**src/rtl/calc_key_sequencer.sv**
```systemverilog
// calc_key_sequencer: tracks where the user is in a two-operand calculator
// entry (first operand, operator, second operand, enter) from one-cycle key
// pulses, and decodes the key class for the datapath.
// Optional build macro CALC_TIMEOUT_EN adds an idle counter that aborts a
// partial entry after TIMEOUT_CYCLES cycles without a key press.
module calc_key_sequencer #(
  parameter int unsigned TIMEOUT_CYCLES = 100_000_000
) (
  input  logic       clk,
  input  logic       rst,
  input  logic       key_down_onepulse,
  input  logic [3:0] key_code,
  output logic [1:0] state,
  output logic [1:0] press_num_cnt,
  output logic       press_num,
  output logic       press_asm,
  output logic       press_enter,
  output logic [3:0] BCD,
  output logic       reset_en,
  output logic       timeout
);

  typedef enum logic [1:0] {
    ST_FIRST    = 2'd0,
    ST_OPERATOR = 2'd1,
    ST_SECOND   = 2'd2,
    ST_ENTER    = 2'd3
  } state_e;

  state_e     state_q, state_d, key_state;
  logic [1:0] cnt_q, cnt_d, key_cnt;

  // Key class decode, independent of whether a key is being pressed.
  assign press_num   = (key_code <= 4'd9);
  assign press_asm   = (key_code >= 4'hA) && (key_code <= 4'hC);
  assign press_enter = (key_code == 4'hE);
  assign BCD         = key_code;

  assign state         = state_q;
  assign press_num_cnt = cnt_q;

  // A digit in ENTER starts a fresh calculation, so the datapath is cleared.
  assign reset_en = (state_q == ST_ENTER) && key_down_onepulse && press_num;

  // Next state/count caused by a key pulse alone; unchanged without a pulse.
  always_comb begin
    // NOTE: every output gets a default first so no path leaves it unassigned,
    // which would otherwise infer a latch.
    key_state = state_q;
    key_cnt   = cnt_q;
    if (key_down_onepulse) begin
      unique case (state_q)
        ST_FIRST: begin
          if (press_num) begin
            if (cnt_q != 2'd2) key_cnt = cnt_q + 2'd1;
          end else if (press_asm && (cnt_q != 2'd0)) begin
            key_state = ST_OPERATOR;
            key_cnt   = 2'd0;
          end
        end
        ST_OPERATOR: begin
          if (press_num) begin
            key_state = ST_SECOND;
            key_cnt   = 2'd1;
          end
        end
        ST_SECOND: begin
          if (press_num) begin
            if (cnt_q != 2'd2) key_cnt = cnt_q + 2'd1;
          end else if (press_enter) begin
            key_state = ST_ENTER;
            key_cnt   = 2'd0;
          end
        end
        ST_ENTER: begin
          if (press_num) begin
            key_state = ST_FIRST;
            key_cnt   = 2'd1;
          end
        end
        default: ;
      endcase
    end
  end

`ifdef CALC_TIMEOUT_EN
  localparam logic [26:0] IDLE_LAST = 27'(TIMEOUT_CYCLES - 1);

  logic [26:0] idle_q, idle_d;
  logic        timeout_q, timeout_d;

  // Idle counting and abort; a key pulse on the expiry cycle takes priority.
  always_comb begin
    state_d   = key_state;
    cnt_d     = key_cnt;
    idle_d    = idle_q;
    timeout_d = 1'b0;
    if (key_down_onepulse) begin
      idle_d = '0;
    end else if (state_q != ST_ENTER) begin
      if (idle_q == IDLE_LAST) begin
        state_d   = ST_FIRST;
        cnt_d     = 2'd0;
        idle_d    = '0;
        timeout_d = 1'b1;
      end else begin
        idle_d = idle_q + 27'd1;
      end
    end
  end

  // Idle counter and one-cycle abort pulse registers.
  always_ff @(posedge clk) begin
    if (rst) begin
      idle_q    <= '0;
      timeout_q <= 1'b0;
    end else begin
      idle_q    <= idle_d;
      timeout_q <= timeout_d;
    end
  end

  assign timeout = timeout_q;
`else
  logic unused_timeout_cfg;

  assign state_d = key_state;
  assign cnt_d   = key_cnt;
  assign timeout = 1'b0;
  // The parameter has no effect in this build.
  assign unused_timeout_cfg = ^TIMEOUT_CYCLES;
`endif

  // Sequencer state and operand digit count registers.
  always_ff @(posedge clk) begin
    // NOTE: non-blocking assignments so every flop samples pre-edge values.
    if (rst) begin
      state_q <= ST_FIRST;
      cnt_q   <= 2'd0;
    end else begin
      state_q <= state_d;
      cnt_q   <= cnt_d;
    end
  end

endmodule
```
**config.mk**
```make
export PLATFORM = asap7
export DESIGN_NAME = calc_key_sequencer
export DESIGN_NICKNAME = d
export VERILOG_FILES = /design/src/rtl/calc_key_sequencer.sv
export SDC_FILE = /design/constraint.sdc
export NUM_CORES = 1
export LEC_CHECK = 0
export BUFFER_PORTS_ARGS = -buffer_cell BUFx2_ASAP7_75t_R
export CELL_PAD_IN_SITES_DETAIL_PLACEMENT = 1
export CELL_PAD_IN_SITES_GLOBAL_PLACEMENT = 1
export CORE_MARGIN = 2
export CORE_UTILIZATION = 29
export CORNER = TC
export DETAILED_ROUTE_END_ITERATION = 8
export GPL_TIMING_DRIVEN = 0
export PLACE_DENSITY_LB_ADDON = 0.1
export SETUP_SLACK_MARGIN = 10.0
export SYNTH_ARGS = -nofsm -noshare
export SYNTH_HDL_FRONTEND = slang
export SYNTH_SLANG_ARGS = --single-unit
export TNS_END_PERCENT = 1
```
**constraint.sdc**
```tcl
# times in ps, capacitances in fF
create_clock -name clk -period 228 [get_ports clk]
set_input_delay 34.2 -clock clk [delete_from_list [all_inputs] [get_ports clk]]
set_output_delay 34.2 -clock clk [all_outputs]
set_load 0.5 [all_outputs]
```
**asap7_excerpts/config.mk**
```make
# Some lines of asap7/config.mk
# The design's config.mk overrides what is set with ?=.
export DONT_USE_CELLS          = *x1p*_ASAP7* *xp*_ASAP7*
export DONT_USE_CELLS          += SDF* ICG*
export IO_PLACER_H             ?= M4
export IO_PLACER_V             ?= M5
export PLACE_DENSITY ?= 0.60
export MIN_ROUTING_LAYER       ?= M2
export MIN_CLK_ROUTING_LAYER   ?= M4
export MAX_ROUTING_LAYER       ?= M7
```
**asap7_excerpts/tech.lef**
```lef
# Some lines of asap7/lef/asap7_tech_1x_201209.lef
LAYER M2
  TYPE ROUTING ;
  DIRECTION HORIZONTAL ;
  WIDTH 0.018 ;
  PITCH 0.045 0.036 ;
END M2
LAYER M3
  TYPE ROUTING ;
  DIRECTION VERTICAL ;
  PITCH 0.036 ;
  WIDTH 0.018 ;
END M3
LAYER M4
  TYPE ROUTING ;
  DIRECTION HORIZONTAL ;
  PITCH 0.048 ;
  WIDTH 0.024 ;
END M4
LAYER M5
  TYPE ROUTING ;
  DIRECTION VERTICAL ;
  PITCH 0.048 ;
  WIDTH 0.024 ;
END M5
LAYER M6
  TYPE ROUTING ;
  DIRECTION HORIZONTAL ;
  PITCH 0.064 ;
  WIDTH 0.032 ;
END M6
LAYER M7
  TYPE ROUTING ;
  DIRECTION VERTICAL ;
  PITCH 0.064 ;
  WIDTH 0.032 ;
  TYPE ROUTING ;
  DIRECTION VERTICAL ;
END M7
# Some lines of asap7/lef/asap7sc7p5t_28_R_1x_220121a.lef
SITE asap7sc7p5t
  CLASS CORE ;
  SIZE 0.054 BY 0.270 ;
END asap7sc7p5t
```
**asap7_excerpts/setRC.tcl**
```tcl
# Some lines of asap7/setRC.tcl
# kohm/um and fF/um, for estimates until the routed wires are extracted.
set_layer_rc -layer M2 -resistance 4.62311E-02 -capacitance 1.84542E-01
set_layer_rc -layer M3 -resistance 3.63251E-02 -capacitance 1.53955E-01
set_layer_rc -layer M4 -resistance 2.03083E-02 -capacitance 1.89434E-01
set_layer_rc -layer M5 -resistance 1.93005E-02 -capacitance 1.71593E-01
set_layer_rc -layer M6 -resistance 1.18619E-02 -capacitance 1.76146E-01
set_layer_rc -layer M7 -resistance 1.25311E-02 -capacitance 1.47030E-01
set_wire_rc -signal -resistance 3.23151E-02 -capacitance 1.73323E-01
set_wire_rc -clock -resistance 5.13971E-02 -capacitance 1.44549E-01
```
**asap7_excerpts/cells.lib**
```liberty
/* Excerpt of the cell library that the flow read, with its values unchanged. It holds, for a
   selection of cell families, the type with the most instances after synthesis. It also covers part
   of the worst setup path after synthesis. Some of that path's arcs have their delay table, in
   full. Of an arc's conditions, only those that set its delay on the path are kept. The other
   tables are samples, cut to their first index points. All files have the units and conditions of
   the first. Everything else is left out. */
/* asap7/lib/NLDM/asap7sc7p5t_AO_RVT_TT_nldm_211120.lib.gz */
library (asap7sc7p5t_AO_RVT_TT_nldm_211120) {
  delay_model : table_lookup;
  capacitive_load_unit (1,ff);
  leakage_power_unit : "1pW";
  time_unit : "1ps";
  voltage_unit : "1V";
  input_threshold_pct_fall : 50;
  input_threshold_pct_rise : 50;
  nom_temperature : 25;
  nom_voltage : 0.7;
  output_threshold_pct_fall : 50;
  output_threshold_pct_rise : 50;
  slew_lower_threshold_pct_fall : 10;
  slew_lower_threshold_pct_rise : 10;
  slew_upper_threshold_pct_fall : 90;
  slew_upper_threshold_pct_rise : 90;
  operating_conditions (PVT_0P7V_25C) {
    process : 1;
    temperature : 25;
    voltage : 0.7;
  }
  lu_table_template (delay_template_7x7_x1) {
    variable_1 : input_net_transition;
    variable_2 : total_output_net_capacitance;
  }
  cell (AO21x2_ASAP7_75t_R) {
    area : 0.10206;
    pin (Y) {
      direction : output;
      function : "(A1 * A2) + (B)";
      timing () {
        related_pin : "B";
        timing_sense : positive_unate;
        timing_type : combinational;
        when : "(!A1 * A2)";
        cell_fall (delay_template_7x7_x1) {
          index_1 ("5, 10, 20, 40, 80, 160, 320");
          index_2 ("1.44, 2.88, 5.76, 11.52, 23.04, 46.08, 92.16");
          values ( \
            "25.3696, 28.8538, 34.6081, 44.69, 63.7281, 101.22, 175.987", \
            "26.6295, 30.1124, 35.8648, 45.9498, 64.9904, 102.484, 177.252", \
            "29.1894, 32.6963, 38.4512, 48.5355, 67.5817, 105.079, 179.854", \
            "34.1224, 37.5864, 43.2999, 53.4148, 72.4574, 109.941, 184.702", \
            "41.351, 45.0152, 50.9748, 61.3728, 80.532, 118.021, 192.775", \
            "52.1815, 56.1485, 62.4255, 72.9773, 92.2579, 129.884, 204.626", \
            "67.6085, 72.0037, 78.7969, 89.6165, 109.178, 146.751, 221.601" \
          );
        }
      }
    }
    pin (A1) {
      direction : input;
      capacitance : 0.556339;
      rise_capacitance : 0.556339;
      fall_capacitance : 0.548766;
    }
    pin (A2) {
      direction : input;
      capacitance : 0.5718;
      rise_capacitance : 0.5718;
      fall_capacitance : 0.571398;
    }
    pin (B) {
      direction : input;
      capacitance : 0.572446;
      rise_capacitance : 0.565206;
      fall_capacitance : 0.572446;
    }
  }
}
/* asap7/lib/NLDM/asap7sc7p5t_INVBUF_RVT_TT_nldm_220122.lib.gz */
library (asap7sc7p5t_INVBUF_RVT_TT_nldm_211120) {
  cell (BUFx2_ASAP7_75t_R) {
    area : 0.0729;
    leakage_power () {
      value : 136.426;
    }
    pin (Y) {
      direction : output;
      function : "A";
    }
    pin (A) {
      direction : input;
      capacitance : 0.534279;
      rise_capacitance : 0.534279;
      fall_capacitance : 0.53423;
    }
  }
  cell (INVx1_ASAP7_75t_R) {
    area : 0.04374;
    leakage_power () {
      value : 51.1588;
    }
    pin (Y) {
      direction : output;
      function : "!A";
    }
    pin (A) {
      direction : input;
      capacitance : 0.619928;
      rise_capacitance : 0.619928;
      fall_capacitance : 0.619647;
    }
  }
}
/* asap7/lib/NLDM/asap7sc7p5t_OA_RVT_TT_nldm_211120.lib.gz */
library (asap7sc7p5t_OA_RVT_TT_nldm_211120) {
  lu_table_template (delay_template_7x7_x1) {
    variable_1 : input_net_transition;
    variable_2 : total_output_net_capacitance;
  }
  cell (OA211x2_ASAP7_75t_R) {
    area : 0.11664;
    pin (Y) {
      direction : output;
      function : "(A1 * B * C) + (A2 * B * C)";
      timing () {
        related_pin : "B";
        timing_sense : positive_unate;
        timing_type : combinational;
        when : "(A1 * A2 * C)";
        cell_fall (delay_template_7x7_x1) {
          index_1 ("5, 10, 20, 40, 80, 160, 320");
          index_2 ("1.44, 2.88, 5.76, 11.52, 23.04, 46.08, 92.16");
          values ( \
            "35.09, 39.0991, 45.5272, 56.2338, 75.6081, 113.393, 188.486", \
            "36.8354, 40.8781, 47.2683, 57.9714, 77.4708, 115.231, 190.341", \
            "40.1358, 44.159, 50.5925, 61.3056, 80.8182, 118.601, 193.693", \
            "47.7278, 51.6978, 58.1822, 68.9126, 88.4301, 126.244, 201.343", \
            "61.6576, 65.7377, 72.195, 82.9658, 102.491, 140.269, 215.308", \
            "82.877, 87.5061, 94.5731, 105.796, 125.486, 163.275, 238.28", \
            "113.474, 118.779, 126.622, 138.773, 158.961, 196.839, 271.905" \
          );
        }
      }
    }
    pin (A1) {
      direction : input;
      capacitance : 0.488092;
      rise_capacitance : 0.483123;
      fall_capacitance : 0.488092;
    }
    pin (A2) {
      direction : input;
      capacitance : 0.516908;
      rise_capacitance : 0.516651;
      fall_capacitance : 0.516908;
    }
    pin (B) {
      direction : input;
      capacitance : 0.393812;
      rise_capacitance : 0.393812;
      fall_capacitance : 0.387549;
    }
    pin (C) {
      direction : input;
      capacitance : 0.404454;
      rise_capacitance : 0.404454;
      fall_capacitance : 0.395856;
    }
  }
}
/* asap7/lib/NLDM/asap7sc7p5t_SEQ_RVT_TT_nldm_220123.lib */
library (asap7sc7p5t_SEQ_RVT_TT_nldm_220123) {
  power_lut_template (passive_power_template_7x1) {
    variable_1 : input_transition_time;
  }
  cell (DFFHQNx1_ASAP7_75t_R) {
    area : 0.2916;
    leakage_power () {
      value : 229.737;
    }
    pin (QN) {
      direction : output;
      function : "IQN";
    }
    pin (CLK) {
      direction : input;
      capacitance : 0.474736;
      rise_capacitance : 0.474467;
      fall_capacitance : 0.474736;
      internal_power () {
        when : "(!D * !QN)";
        fall_power (passive_power_template_7x1) {
          index_1 ("5, 10");
          values ( \
            "0.573837, 0.570405" \
          );
        }
      }
    }
    pin (D) {
      direction : input;
      capacitance : 0.558822;
      rise_capacitance : 0.558822;
      fall_capacitance : 0.555706;
    }
    ff (IQN,IQNN) {
      clocked_on : "CLK";
      next_state : "!D";
    }
  }
}
/* asap7/lib/NLDM/asap7sc7p5t_SIMPLE_RVT_TT_nldm_211120.lib.gz */
library (asap7sc7p5t_SIMPLE_RVT_TT_nldm_211120) {
  cell (AND2x2_ASAP7_75t_R) {
    area : 0.08748;
    leakage_power () {
      value : 149.786;
    }
    pin (Y) {
      direction : output;
      function : "(A * B)";
    }
    pin (A) {
      direction : input;
      capacitance : 0.483326;
      rise_capacitance : 0.483326;
      fall_capacitance : 0.470103;
    }
    pin (B) {
      direction : input;
      capacitance : 0.526322;
      rise_capacitance : 0.526025;
      fall_capacitance : 0.526322;
    }
  }
}
```
# Use of the excerpt's cells after synthesis
synth_cells_by_type:
  columns: ["cell", "n", "area_um2"]
  rows:
  - ["INVx1", 8, 0.350]
  - ["AND2x2", 5, 0.437]
  - ["BUFx2", 5, 0.364]
  - ["DFFHQNx1", 4, 1.166]
  - ["OA211x2", 2, 0.233]
  - ["AO21x2", 1, 0.102]
  - ["types not in the excerpt (17)", 29, 3.018]
  - ["total", 54, 5.672]

# Cell delays on the worst setup path before layout
# OpenSTA, ideal clock, no wires.
synth_launch:
  kind: "register to register"
  launch_clk_at_ps: 0.0
synth_path_arcs:
  columns: ["cell", "pins", "edges", "input_transition_ps", "load_fF", "cell_delay_ps"]
  rows:
  - ["DFFHQNx1", "CLK to QN", "rise to rise", 0.0, 0.63, 44.5]
  - ["BUFx3", "A to Y", "rise to rise", 17.0, 6.29, 26.7]
  - ["INVx3", "A to Y", "rise to fall", 22.6, 2.09, 9.9]
  - ["OR4x1", "B to Y", "fall to fall", 10.4, 0.39, 33.6]
  - ["OA211x2", "B to Y", "fall to fall", 11.7, 1.65, 38.0]
  - ["OA211x2", "C to Y", "fall to fall", 16.3, 0.57, 38.4]
  - ["AO21x2", "B to Y", "fall to fall", 12.6, 0.56, 25.2]
synth_path_end:
  arrival_time_ps: 216.3
  required_time_ps: 222.3
  path_slack_ps: 6.0

==> results.yml <==
outcome:
  outcome: "complete, no violations"
clocking:
  clk_pin_slew_ps: 9
  cts.path.max_buffers: 2
  clk_latency_ps: 34
  cts_tree: "built"
  clk_root_buffer_cell: "BUFx2"
  clock-sinks: 4
  cts_buffers: 3
  htreeDepth: 1
logic_synthesis:
  synth-seq-cells: 4
  yosysMostFrequentCell: "INVx1"
  ys_types: 23
  synth_adder_area_share: 0
  synthDominantCellAreaShare: 0.2057
  synth_top_cell_by_area: "DFFHQNx1"
  synth_simple_gate_area_frac: 0.2648
  yosysWarningCount: 1
  yosys-top-cells-area: "DFFHQNx1 21%, AND2x2 7.7%, OA21x2 7.2%"
  async_flop_share: 0
  synth_nets: 61
  synthXorXnorAreaFrac: 0.02828
  yosysSeqAreaShare: 0.2057
  synth_cells: 54
  synthFlopType: "DFFHQNx1"
  synth_comb_area_leader: "compound AO/OA/AOI/OAI gates"
  avgSynthCellArea_sq_um: 0.1050
  synthTopCellsByCount: "8 x INVx1, 5 x AND2x2, 5 x BUFx2"
  synth_compound_area_frac: 0.3290
  syn-cell-area_sq_um: 5.672
worst_setup_path:
  path_max_fanout: 4
  critPathCapture: "press_num_cnt[0]"
  crit_start: "state[0]"
  cp.arrival_ps: 253
  path_class: "reg2reg"
  r2r_start: "state[0]"
  cp_data_required_time_ps: 257
  crit_path_end_kind: "register"
  r2r_slack_ps: 4
  r2r_end: "press_num_cnt[0]"
  cp-start-kind: "register"
  r2r_cells: 6
floorplanning:
  num_io_pins: 20
  dieHeight_um: 8.422
  dieArea_sq_um: 70.93
  die_w_um: 8.422
  start_util: 0.3242
  num_rows: 15
  core_area_sq_um: 17.50
routing:
  wl_m4_um: 16
  wl_per_cell_um: 1.374
  wl_m2_um: 47
  vias_per_cell: 4.738
  dr.pass1.iters: 2
  dr_wl_m3_um: 72
  drtAntennaViolNets: 0
  drt_first_iter_violations: 16
  wirelength_um: 147
  num_vias: 507
  top_layer_used: "M5"
  drc: 0
timing:
  fin_skew_ps: 1.119
  final_max_slew_viol_count: 0
  setup_violations: 0
  slew-limit-headroom: 0.8843
  fmax_mhz: 4474
  fin_crit_ps: 223.5
  hold_violations: 0
  finalCritPeriodShare: 0.9803
  rsz0062_at_grt: "yes"
  tightest_slew_ps: 37.03
  whs_ps: 35.11
global_routing:
  grt_max_degree: 8
  grtUsageTotal: 0.02740
  grt_pass1_wl_um: 239
  grt_pass1_vias: 536
  overflow: 0
pwr:
  p_leak_nw: 7.815
  vdd_ir_drop_max_mv: 2.639
  power_density_nw_per_um2: 7809
placement:
  port_buffers: 18
  place_congestion: 0.4923
  hpwl_um: 132.3
  dp_cells: 102
hold_path:
  hold_path.class: "in2reg"
  hold_depth: 2
  worstHoldStart: "key_down_onepulse"
final_layout:
  diodes: 0
  multi_input_area_sq_um: 3.528
  nets: 86
  drive_gt1_frac: 0.6364
  syn2layout_area_growth_pct: 46.52
  seq_area_sq_um: 1.166
  final_cells: 107
  nFillCells: 146
flow_run:
  cap_violations: 0
-- placed cells by master, fill, tap and decap left out --
cell	n
AND2x2	5
AND3x1	4
AO21x1	3
AO21x2	1
AO31x2	1
AO33x2	1
BUFx2	26
BUFx3	2
BUFx6f	1
DFFHQNx1	4
INVx1	8
INVx2	1
INVx3	1
NAND2x1	3
NOR2x1	3
OA211x2	2
OA21x2	4
OA22x2	1
OA31x2	1
OAI21x1	1
OR2x2	1
OR4x1	1
TIELOx1	1
XNOR2x2	1
-- routing by layer --
metal | vias up | track usage
M1 | 219 | -
M2 | 242 | 0.04301
M3 | 32 | 0.05791
M4 | 14 | 0.02008
M5 | 0 | 0.01316
M6 | 0 | 0
M7 | - | 0
-- power breakdown --
part,total [mW],internal [mW],switching [mW]
Clock,0.0212,0.0132,0.00800
Sequential,0.0230,0.0223,0.000637
Combinational,0.0207,0.0115,0.00923
-- cell type report --
type                       count  area share
multi-input combinational     33      0.4246
timing repair buffer          20      0.1789
sequential                     4      0.1404
tap                           30      0.1053
buffer                         6     0.06140
inverter                      10     0.05789
clock buffer                   3     0.02632
tie                            1    0.005263
-- logic make-up after synthesis --
| family | Yosys count |
|---|---|
| other | 1 |
| buffers and inverters | 16 |
| AO/OA/AOI/OAI | 15 |
| XOR/XNOR | 1 |
| AND/OR/NAND/NOR | 17 |
| flip-flops | 4 |
-- critical path, stage by stage, from the launching register on --
cell      delay, ps
DFFHQNx1         52
BUFx6f           21
INVx3             8
OR4x1            34
OA211x2          41
OA211x2          37
AO21x2           26
-- stage by stage --
step	TNS (ps)	utilization	setup slack, ps	area [sq um]	power [mW]
2_1_floorplan	0	-	6.028	5.672	0.03636
3_3_place_gp	-11.33	0.4492	-8.676	7.859	0.04385
3_5_place_dp	-11.27	0.4492	-8.743	7.859	0.04404
4_1_cts	0	0.4750	4.466	8.311	0.06567
5_1_grt	0	0.4750	0.2203	8.311	0.06737
6_report	0	0.4750	4.486	8.311	0.06490
-- worst min-delay path by stage --
stage	to	slack (ps)
after floorplan	press_num_cnt[1]	48
after global placement	state[0]	71
after detailed placement	press_num_cnt[1]	72
after CTS	press_num_cnt[1]	34
after global routing	press_num_cnt[1]	35
final	press_num_cnt[1]	35
-- timing repair --
item,CTS,global route
resized for setup,1,0
setup buffers,2,0
hold buffers,0,0
setup endpoints to repair,2,4
-- state kept, by name, indices dropped and copies added (netlist names) --
signal / flops
press_num_cnt: 2
state: 2
(Power assumes the default switching activity.)
